<file path="config.mk">
export PLATFORM = ihp-sg13g2
export DESIGN_NAME = instr_fetch_unit
export DESIGN_NICKNAME = d
export VERILOG_FILES = /design/src/rtl/instr_fetch_unit.sv
export SDC_FILE = /design/constraint.sdc
export NUM_CORES = 1
export LEC_CHECK = 0
export BUFFER_PORTS_ARGS = -buffer_cell sg13g2_buf_2
export CORE_UTILIZATION = 47
export DETAILED_ROUTE_END_ITERATION = 6
export PLACE_DENSITY = 0.87
export SETUP_SLACK_MARGIN = 0.4
export SYNTH_ARGS = -nofsm -noshare
export SYNTH_HDL_FRONTEND = slang
export SYNTH_SLANG_ARGS = --single-unit
</file>
<file path="constraint.sdc">
create_clock -name clk -period 1.3 [get_ports clk]
set_input_delay 0.26 -clock clk [delete_from_list [all_inputs] [get_ports clk]]
set_output_delay 0.26 -clock clk [all_outputs]
set_load 0.03 [all_outputs]
</file>
<file path="src/rtl/instr_fetch_unit.sv">
// Instruction fetch stage: owns the PC, fetches words over a req/gnt + rvalid
// memory handshake (one request outstanding), and presents each instruction
// with its PC to decode through a one-entry valid/ready output buffer.
// A redirect from branch resolution flushes buffered and in-flight fetches.
module instr_fetch_unit #(
    parameter logic [31:0] RESET_PC = 32'h0000_0000
) (
    input  logic        clk,
    input  logic        rst_n,
    output logic        imem_req,
    output logic [31:0] imem_addr,
    input  logic        imem_gnt,
    input  logic        imem_rvalid,
    input  logic [31:0] imem_rdata,
    input  logic        redirect_valid,
    input  logic [31:0] redirect_pc,
    output logic        if_valid,
    input  logic        if_ready,
    output logic [31:0] if_instr,
    output logic [31:0] if_pc,
    output logic [6:0]  if_opcode
);

    localparam int unsigned XLEN  = 32;
    localparam int unsigned OPC_W = 7;

    typedef enum logic {
        S_REQ  = 1'b0,
        S_WAIT = 1'b1
    } state_e;

    state_e          state;
    state_e          state_nxt;
    logic            drop;
    logic            drop_nxt;
    logic            issue;
    logic            fill;
    logic [XLEN-1:0] pc;
    logic [XLEN-1:0] pc_inflight;
    logic [XLEN-1:0] redirect_aligned;

    // Redirect targets are always word aligned
    assign redirect_aligned = redirect_pc & ~XLEN'(3);

    // FSM state and drop flag register
    always_ff @(posedge clk or negedge rst_n) begin
        if (!rst_n) begin
            state <= S_REQ;
            drop  <= 1'b0;
        end else begin
            state <= state_nxt;
            drop  <= drop_nxt;
        end
    end

    // Next state, request gating and response acceptance
    always_comb begin
        state_nxt = state;
        drop_nxt  = drop;
        imem_req  = 1'b0;
        issue     = 1'b0;
        fill      = 1'b0;
        case (state)
            S_REQ: begin
                // Only ask for a word when the buffer will be free to take it
                imem_req = rst_n & ~redirect_valid & (~if_valid | if_ready);
                issue    = imem_req & imem_gnt;
                if (issue) begin
                    state_nxt = S_WAIT;
                end
            end
            S_WAIT: begin
                if (imem_rvalid) begin
                    // Response consumes any pending drop; stale or redirected data is discarded
                    state_nxt = S_REQ;
                    drop_nxt  = 1'b0;
                    fill      = ~drop & ~redirect_valid;
                end else if (redirect_valid) begin
                    drop_nxt = 1'b1;
                end
            end
            default: begin
                state_nxt = S_REQ;
            end
        endcase
    end

    // Program counter and address of the outstanding fetch
    always_ff @(posedge clk or negedge rst_n) begin
        if (!rst_n) begin
            pc          <= RESET_PC;
            pc_inflight <= '0;
        end else if (redirect_valid) begin
            pc <= redirect_aligned;
        end else if (issue) begin
            pc_inflight <= pc;
            pc          <= pc + XLEN'(4);
        end
    end

    // One-entry output buffer towards decode
    always_ff @(posedge clk or negedge rst_n) begin
        if (!rst_n) begin
            if_valid <= 1'b0;
            if_instr <= '0;
            if_pc    <= '0;
        end else if (fill) begin
            if_valid <= 1'b1;
            if_instr <= imem_rdata;
            if_pc    <= pc_inflight;
        end else if (redirect_valid | if_ready) begin
            if_valid <= 1'b0;
        end
    end

    assign imem_addr = pc;
    assign if_opcode = if_instr[OPC_W-1:0];

endmodule

</file>
=== After elaboration in Yosys (flattened, before gate mapping) ===
Index checks and enable logic that the tools add are counted.

* $add $sub $neg: 1
* Multiply operators: 0
* Divide/modulo/power cells: 0
* $lt $le $gt $ge: 0
* Equality and inequality tests: 0
* Shift-type cells: 0
* Muxes and demuxes: 13
* Bitwise operators: 10
* Reduce and logical (&&, ||, !) cells: 5

{| class="wikitable"
|+ Operators by type and width
! operator !! number
|-
| 32-bit 2-to-1 mux || 2
|-
| 32-bit by 3-bit adder with 32-bit output (second input constant) || 1
|-
| 1-bit 2-to-1 mux || 10
|-
| 2-bit nonzero test || 3
|-
| 1-bit bitwise AND || 4
|-
| 1-bit inverter || 4
|-
| 2-bit AND reduction || 2
|-
| 1-bit bitwise OR || 2
|-
| 1-bit case mux with 2 select lines || 1
|}

* Register bits after elaboration: 131
* Bits in latches: 0
* Memory bits (writable): 0
* Bits in read-only memories: 0
* Bits of input ports: 70
* Output and inout port bits: 105
* Word-level logic and storage cells: 36
* Memories kept: 0

=== Longest topological paths before layout ===
Gate-level depths: netlist of run 1.

* Depth in word-level cells: 7
* Gate-level depth with buffers: 8
* Depth with buffers taken out: 5

=== Worst setup path after synthesis of run 1 ===
No wires, ideal clock.

* Path type: flip-flop to flip-flop
* From: register pc[6] (netlist: imem_addr[6])
* To: register pc[20] (netlist: imem_addr[20])
* Library setup time: 0.120 ns
* Arrival time: 1.229 ns
* Required time: 1.180 ns
* Path slack: -0.049 ns
* Stages on the path, launching flop included: 7
* Buffers on the path: 1
* Clock period less this slack: 1.349 ns
* Path through: dfrbpq_1 -> nand4_1 -> nor4_2 -> buf_2 -> nand4_1 -> mux2_1 -> nand2_1

* Word-level cells in the longest chain between the ends: 3

{| class="wikitable"
|+ Ends and longest elaborated chain
! item !! line !! text
|-
| start, declared || 38 || <nowiki>logic [XLEN-1:0] pc;</nowiki>
|-
| start signal, assigned || 94 || <nowiki>pc <= redirect_aligned;</nowiki>
|-
| start signal, assigned || 97 || <nowiki>pc <= pc + XLEN'(4);</nowiki>
|-
| 32-bit by 3-bit adder with 32-bit output || 97 ||
|-
| 32-bit 2-to-1 mux || 95 || <nowiki>end else if (issue) begin</nowiki>
|-
| 32-bit 2-to-1 mux || 93 || <nowiki>end else if (redirect_valid) begin</nowiki>
|}

Every way passes these cells. The select of a mux whose other input is x is not followed.
A chain may end at the register's enable or synchronous reset.

=== Final worst setup path of run 1 ===
* From: register pc[14] (netlist: imem_addr[14])
* To: register pc[23] (netlist: imem_addr[23])

Same word-level chain as after synthesis.

==> impl_metrics.toml, run 1 <==
[synth]
ys_seq_area_share_pct = 61.02
ys_ff_latch = 125
syn_avg_cell_area_um2 = 21.08
yosys.area.top_type = "dfrbpq_1"
syn_inst = 476
yosysTopAreaCellShare_pct = 61.02
yosys_warnings = 1
yosys-top-cells-area = "dfrbpq_1 61%, mux2_1 15%, nand2_1 3.3%, o21ai_1 3.1%, buf_1 2.5%"
synth_area_mm2 = 0.01004
ys_types = 30

[final_layout]
num-fill-cells = 448
multi_input_area_mm2 = 0.003660
num_antenna_cells = 0
register_area_mm2 = 0.006292
syn_to_final_growth_pct = 84.49
final_common_cell = "buf_8"
num-nets-final = 963
final_cell_mix = "162 x buf_8, 146 x buf_1, 93 x dfrbpq_2"
drive_gt1_share_pct = 49.55

[sta]
finalMaxSlewViolations = 0
finalClockSkew_ns = 0.01140
hold_viol = 0
worst_pin_slew_ns = 0.2687
drv_fanout = 1
finalCriticalPeriod_ns = 1.559
setup_slack_ns = -0.2593
fmax_ghz = 0.6413
relSlewSlack_pct = 89.29
rsz0062_at_grt = "yes"
setup_violations = 21
fin_crit_sh_pct = 119.9

[detailed_routing]
wl_um = 39980
via_per_inst = 7.002
drt_pass1_iterations = 5
dr_wl_metal4_um = 5098
wl_per_cell_um = 44.52
drtAntennaViolNets = 0
drc = 0
vias = 6288
wl_metal3_um = 13490
drt-metal2-wl_um = 21360
drtIter0Drc = 752

[setup_path]
path_cells = "nand3_1 -> nor4_2 -> buf_4 -> buf_2 -> nand4_1 -> buf_4 -> o21ai_1 -> nand3_1"
r2r_slack_ns = -0.26
crit_type = "reg2reg"
regToRegStartpoint = "imem_addr[14]"
crit_arrival_ns = 1.76
worst_path_max_delay_cell = "dfrbpq_1"
startpoint_type = "flop"
cp.required_ns = 1.50
critPathMaxFanout = 4
reg2reg_depth = 8
cpPeakStageDelay_ns = 0.21
cp-end-kind = "flop"
crit_path_end = "imem_addr[23]"
r2r_end = "imem_addr[23]"
startpoint = "imem_addr[14]"

[power]
p_sw_w = 0.004674
ir_worst_vdd_v = 0.01613
power_frac_clock_pct = 29.2
power.density_mw_per_mm2 = 992.4
power_w = 0.01837
p_int_w = 0.01370
switching_share_pct = 25.44
combPwrFrac_pct = 29.0
power_frac_seq_pct = 41.8
p_leak_nw = 441.8

[grt]
grt_pass1_vias = 5581
grt_use_total_pct = 12.61
grt_max_degree = 17
grt_overflow = 0
antenna_found_initial = 0
grt_pass1_wl_um = 46000

[worst_hold_path]
hp-class = "in2reg"

[clock_tree]
cts_buffers = 49
root_buffer = "buf_8"
clock-sinks = 125
clockBufferDepth = 3
ctsHtreeMaxLevel = 5
postCtsHoldBufs = 0
clkLatencyLatePin_ns = 0.37
path_clk_slew_ns = 0.03
cts_tree = "built"

[die]
initial_core_util_pct = 48.04
taps = 0
die_h_um = 181.1
io_pins = 175
dieArea_mm2 = 0.03281
core_area_mm2 = 0.02089
rows = 38
fp.dieW_um = 181.1

[place]
dpl.hpwl_um = 17580
post-place-ws_ns = -0.02631
place_congestion = 0.5476
port_buffers = 168

[job]
drv_cap = 0

[run_status]
outcome = "finished with violations"
violations = "max-fanout violations, negative setup slack"
-- power by group through the flow --
stage / registers, W / logic [W] / clock network (W)
2_1_floorplan: 0.00798 / 0.000914 / 0
3_3_place_gp: 0.00718 / 0.00278 / 0
3_5_place_dp: 0.00724 / 0.00282 / 0
4_1_cts: 0.00753 / 0.00469 / 0.00517
5_1_grt: 0.00775 / 0.00554 / 0.00555
6_report: 0.00767 / 0.00533 / 0.00537
-- logic make-up (layout without fill, tap and decap cells) --
group           after synthesis  count (layout)  synth area share, %
mux                          83              83                15.01
flops                       125             125                61.02
buf+inv                      56             475                3.978
xor+xnor                      1               1               0.1446
simple gates                152             152                14.19
compound gates               58              58                5.583
other cells                   1               4              0.07232
-- sequential cells by signal (all words and copies together), names as in the netlist --
register and cells:
drop 1, if_pc 30, if_instr 32, state 1, pc_inflight 30, imem_addr 30, if_valid 1
-- Yosys cell counts --
cell type / number
dfrbpq_1: 125
nor3_2: 1
tielo: 1
buf_4: 1
nor3_1: 3
o21ai_1: 34
inv_1: 14
a22oi_1: 11
nand2b_2: 1
nand2b_1: 14
or4_1: 4
and2_1: 4
xnor2_1: 1
nor2_1: 12
or3_1: 4
a21o_1: 4
mux2_1: 83
nand3_1: 27
nor4_1: 2
or2_1: 1
nand2_1: 45
nand3b_1: 6
nand4_1: 12
buf_1: 35
a21oi_1: 9
buf_2: 6
nor4_2: 2
and3_1: 3
nor2b_1: 8
and4_1: 3
-- through the flow --
stage	util, %	cells	hold slack, ns	setup TNS, ns	area [um^2]
final	88.62	898	0.07427	-1.907	18510
after global routing	88.62	898	0.04573	-3.016	18510
after CTS	81.36	841	0.04855	0	17000
after detailed placement	58.02	697	0.2793	-0.1062	12120
after global placement	58.02	697	0.2731	-0.1139	12120
after floorplan	-	479	0.2618	0	10650
-- critical path, delay by kind of cell, from the launching register on --
family | cells | cell delay [ns]
AND/OR/NAND/NOR | 4 | 0.68
buffers and inverters | 3 | 0.37
flip-flops | 1 | 0.21
AO/OA/AOI/OAI | 1 | 0.14
-- final cells by class --
cell class | instances | share of cell area (%)
Inverter | 14 | 0.4116
Tie cell | 4 | 0.1568
Timing Repair Buffer | 405 | 37.31
Sequential cell | 125 | 33.99
Clock inverter | 3 | 0.08820
Clock buffer | 53 | 8.281
Multi-Input combinational cell | 294 | 19.77
-- repair_timing --
action                                  in CTS  in global routing
endpoints found under the hold margin        0                  0
gates resized for setup                    402                100
cloned                                       0                  0
pin swaps                                   19                 28
endpoints found under the setup margin     214                232
setup buffers                               88                 57
-- worst min path at each step --
stage	start	endpoint	slack (ns)	depth (start not counted)
2_1_floorplan	pc_inflight[14]	pc_inflight[14]	0.26	2
3_3_place_gp	if_pc[28]	if_pc[28]	0.27	2
3_5_place_dp	pc_inflight[4]	pc_inflight[4]	0.28	2
4_1_cts	imem_rvalid	state	0.05	2
5_1_grt	redirect_pc[20]	imem_addr[20]	0.05	3
6_report	redirect_pc[20]	imem_addr[20]	0.07	3
-- metal layers --
metal / vias up / part of all wire [%] / GRT usage (%)
Metal1: 2611 / - / -
Metal2: 3137 / 53 / 36.61
Metal3: 532 / 34 / 15.29
Metal4: 8 / 13 / 1.322
Metal5: - / 0.068 / 0
No activity file was read; power rests on OpenSTA's default activity.
==> inputs of run 2 (changes only) <==
CORE_ASPECT_RATIO = 0.8   (was unset)
CORE_UTILIZATION = 30   (was 47)
PLACE_DENSITY = 0.62   (was 0.87)
==> impl_metrics.toml, run 2 (synthesis results as in run 1) <==
[power]
p_int_w = 0.01365
power_w = 0.01765
power.density_mw_per_mm2 = 972.1
p_leak_nw = 1134
p_sw_w = 0.004001
power_frac_seq_pct = 42.8
combPwrFrac_pct = 28.0
switching_share_pct = 22.67
power_frac_clock_pct = 29.2
ir_worst_vdd_v = 0.01129

[grt]
grt_overflow = 0
grt_use_total_pct = 7.214
grt_pass1_vias = 5195
antenna_found_initial = 0
grt_pass1_wl_um = 38960
grt_max_degree = 17

[job]
drv_cap = 0

[sta]
fmax_ghz = 0.7794
finalMaxSlewViolations = 0
relSlewSlack_pct = 90.32
fin_crit_sh_pct = 98.70
finalCriticalPeriod_ns = 1.283
rsz0062_at_grt = "yes"
final.setup.tns_ns = 0
drv_fanout = 1
finalClockSkew_ns = 0.004024
hold_viol = 0
worst_pin_slew_ns = 0.2428
setup_violations = 0

[detailed_routing]
dr_wl_metal4_um = 633
drt-metal2-wl_um = 15550
drtIter0Drc = 241
wl_metal3_um = 10970
wl_per_cell_um = 30.78
wl_um = 27150
drc = 0
drtAntennaViolNets = 0
top_layer = "Metal4"
vias = 4923
drt_pass1_iterations = 4
via_per_inst = 5.582

[die]
die_h_um = 198.6
initial_core_util_pct = 30.99
rows = 42
taps = 0
fp.dieW_um = 239.5
dieArea_mm2 = 0.04756
core_area_mm2 = 0.03239
io_pins = 175

[final_layout]
drive_gt1_share_pct = 48.64
final_util_pct = 56.07
num-fill-cells = 1573
final_common_cell = "buf_8"
final_cell_mix = "159 x buf_8, 141 x buf_1, 94 x dfrbpq_2"
syn_to_final_growth_pct = 80.94
fin_cells = 882
num_antenna_cells = 0
num-nets-final = 947
largest_reg_flops = 32
top_register = "if_instr"

[clock_tree]
cts_tree = "built"
path_clk_slew_ns = 0.02
clockBufferDepth = 3
clkLatencyLatePin_ns = 0.36
cts_buffers = 49
clock-sinks = 125
root_buffer = "buf_8"
postCtsHoldBufs = 0
ctsHtreeMaxLevel = 5

[run_status]
outcome = "finished with violations"
violations = "max-fanout violations"

[place]
dpl.hpwl_um = 18490
place_congestion = 0.5482
port_buffers = 168
dp.cells = 698

[setup_path]
crit_arrival_ns = 1.53
cp-end-kind = "flop"
critPathMaxFanout = 8
crit_type = "reg2reg"
cp.required_ns = 1.55
startpoint_type = "flop"

[worst_hold_path]
hp-class = "in2reg"
[run 2: cell types whose count changed in the layout (fill, tap and decap cells not counted), sizes merged]
cell	before	now
buf	458	442
[run 2: cell type report]
class / count / area, um^2 / share of cell area (%)
timing repair buffer: 389 / 6572 / 36.19
clock buffer: 53 / 1533 / 8.443
inverter: 14 / 78.02 / 0.4297
clock inverter: 3 / 16.33 / 0.08993
sequential: 125 / 6294 / 34.66
tie: 4 / 29.03 / 0.1599
multi-input combinational: 294 / 3636 / 20.02
[run 2: critical path, cell delays in order (launching register included)]
cell,delay [ns]
dfrbpq_2,0.19
nand4_1,0.13
buf_2,0.12
nor4_2,0.13
buf_8,0.13
nand4_1,0.12
buf_4,0.14
or4_1,0.16
nand3_1,0.05
[run 2: final timing paths]
| kind | start | endpoint | slack (ns) | depth (start not counted) |
|---|---|---|---|---|
| worst max-delay path | imem_addr[6] | imem_addr[30] | 0.02 | 8 |
| worst min-delay path | imem_rvalid | drop | 0.06 | 2 |
| worst max register to register | imem_addr[6] | imem_addr[30] | 0.02 | 8 |
| worst min register to register | pc_inflight[5] | pc_inflight[5] | 0.29 | 2 |
| max in group asynchronous | rst_n | if_pc[13] | 0.46 | 4 |
| min in group asynchronous | rst_n | if_pc[8] | 0.30 | 2 |
[run 2: routing by layer]
metal / global-route usage, % / vias up
Metal1: - / 2566
Metal2: 18.43 / 2235
Metal3: 11.17 / 122
Metal4: 0.1029 / 0
Metal5: 0 / -
[run 2: stage by stage]
step / worst slack [ns] / hold slack [ns] / instance area, um^2
after detailed placement: -0.07083 / 0.2813 / 12130
after floorplan: 0.05333 / 0.2618 / 10650
final: 0.01689 / 0.05997 / 18160
after global routing: -0.07096 / 0.03338 / 18160
after CTS: 0.04416 / 0.03860 / 16940
after global placement: -0.05263 / 0.2750 / 12130
[run 2: power groups by stage]
stage	clock network [W]	registers [W]	logic (W)
6_report	0.00515	0.00756	0.00494
3_5_place_dp	0	0.00723	0.00285
5_1_grt	0.00541	0.00765	0.00518
2_1_floorplan	0	0.00798	0.000914
3_3_place_gp	0	0.00718	0.00282
4_1_cts	0.00519	0.00753	0.00469
[run 2: what timing repair did]
| action | CTS | global route |
|---|---|---|
| setup buffers | 87 | 41 |
| endpoints found under the hold margin | 0 | 0 |
| endpoints found under the setup margin | 221 | 229 |
| gates resized for setup | 393 | 84 |
| pin swaps | 23 | 17 |
==> inputs of run 3 (changes only) <==
PLACE_DENSITY = 0.6   (was 0.62)
clock period = 1.6 ns   (was 1.3 ns; I/O delays follow)
==> impl_metrics.toml, run 3 (synthesis results as in run 1) <==
[run_status]
outcome = "finished with violations"
violations = "max-fanout violations"

[power]
power.density_mw_per_mm2 = 891.6
ir_worst_vdd_v = 0.01121
p_leak_nw = 1266

[final_layout]
multi_input_area_mm2 = 0.003556
drive_gt1_share_pct = 35.83
final_common_cell = "buf_2"
final_cell_mix = "183 x buf_2, 112 x dfrbpq_1, 83 x mux2_1"
syn_to_final_growth_pct = 37.41
num_antenna_cells = 0
top_register = "if_instr"
largest_reg_flops = 32
register_area_mm2 = 0.006147
num-nets-final = 826
final_util_pct = 42.58
num-fill-cells = 1946

[place]
place_congestion = 0.5461
post-place-ws_ns = 0.08795
dpl.hpwl_um = 18010
port_buffers = 168

[sta]
relSlewSlack_pct = 85.30
fin_crit_sh_pct = 78.67
setup_slack_ns = 0.3413
final.setup.tns_ns = 0
setup_violations = 0
drv_fanout = 1
hold_viol = 0
worst_pin_slew_ns = 0.3686
finalCriticalPeriod_ns = 1.259
finalClockSkew_ns = 0.005165
fmax_ghz = 0.7945
rsz0062_at_grt = "yes"
finalMaxSlewViolations = 0

[setup_path]
cp.required_ns = 1.84
worst_path_max_delay_cell = "dfrbpq_1"
cpMostUsedCell = "buf_4"
reg2reg_depth = 8
startpoint_type = "flop"
cpPeakStageDelay_ns = 0.26
path_cells = "nand2_2 -> nor4_2 -> buf_2 -> buf_4 -> nand4_1 -> buf_4 -> o21ai_1 -> nand3_1"
r2r_end = "imem_addr[23]"
crit_family = "simple AND/OR/NAND/NOR gates"
worst-path-stages = 8
cp-end-kind = "flop"
crit_arrival_ns = 1.50
crit_type = "reg2reg"
regToRegStartpoint = "imem_addr[3]"
startpoint = "imem_addr[3]"
r2r_slack_ns = 0.34
critPathMaxFanout = 7
crit_path_end = "imem_addr[23]"
path_buf_inv = 3

[grt]
grt_pass1_vias = 4782
grt_overflow = 0
grt_pass1_wl_um = 35190
antenna_found_initial = 0
grt_use_total_pct = 6.525
grt_max_degree = 17

[detailed_routing]
drtIter0Drc = 174
via_per_inst = 5.753
drc = 0
vias = 4384
drtAntennaViolNets = 0
drt-metal2-wl_um = 11470
wl_um = 23450
wl_metal3_um = 11760
wl_per_cell_um = 30.78
drt_pass1_iterations = 4
dr_wl_metal4_um = 225

[clock_tree]
ctsHtreeMaxLevel = 5
root_buffer = "buf_8"
clock-sinks = 125
cts_tree = "built"
path_clk_slew_ns = 0.03
cts_buffers = 49
clkLatencyLatePin_ns = 0.36
clockBufferDepth = 3

[die]
fp.dieW_um = 239.5
rows = 42
io_pins = 175
die_h_um = 198.6
dieArea_mm2 = 0.04756
core_area_mm2 = 0.03239
taps = 0
initial_core_util_pct = 30.99

[worst_hold_path]
hp-class = "in2reg"
whs_path_depth = 2

[job]
drv_cap = 0
run 3: cell count changes in the layout (fill, tap and decap cells not counted), moves of 7 or more:
cell      change
buf_16       -40
buf_2        +99
buf_1        -65
buf_8       -121
nand2_2       -8
dfrbpq_2     -81
dfrbpq_1     +81
nand2_1       +8
buf_4         +7
run 3: cell type report:
class	count	share of cell area, %
Clock buffer	54	11.17
Clock inverter	3	0.1184
Inverter	14	0.5526
Multi-Input combinational cell	294	25.79
Sequential cell	125	44.58
Tie cell	4	0.2105
Timing Repair Buffer	268	17.58
run 3: worst min-delay path by stage:
stage | start | end | slack, ns
2_1_floorplan | drop | drop | 0.26
3_3_place_gp | drop | drop | 0.27
3_5_place_dp | drop | drop | 0.28
4_1_cts | redirect_pc[20] | imem_addr[20] | 0.10
5_1_grt | redirect_pc[2] | imem_addr[2] | 0.10
6_report | imem_rvalid | state | 0.12
run 3: per-stage QoR:
stage	hold WS [ns]	power (W)	std cells	instance area, um^2
CTS	0.1001	0.01240	750	13600
floorplan	0.2613	0.007173	479	10140
detailed placement	0.2782	0.008143	671	11800
global placement	0.2718	0.008107	671	11800
global route	0.1009	0.01277	762	13790
finish	0.1191	0.01229	762	13790
run 3: power by group:
group	total [W]	switching [W]	internal, W
Clock	0.00418	0.00118	0.00300
Sequential	0.00586	0.000356	0.00550
Combinational	0.00226	0.00132	0.000938
run 3: layer usage:
layer | GRT usage (%) | part of all wire (%)
Metal2 | 14.37 | 49
Metal4 | 0.05612 | 0.96
Metal3 | 11.89 | 50
Metal5 | 0 | 0
run 3: what timing repair did:
action / in CTS / in global routing
setup buffers: 22 / 12
endpoints found under the setup margin: 37 / 76
hold buffers: 0 / 0
gates resized for setup: 17 / 20
cloned: 0 / 0
pin swaps: 12 / 15
run 3: worst reg2reg max path, delay by kind of cell, from the launching register on:
kind,cells,stage delay (ns)
AO/OA/AOI/OAI,1,0.10
flip-flops,1,0.26
AND/OR/NAND/NOR,4,0.41
buffers and inverters,3,0.37
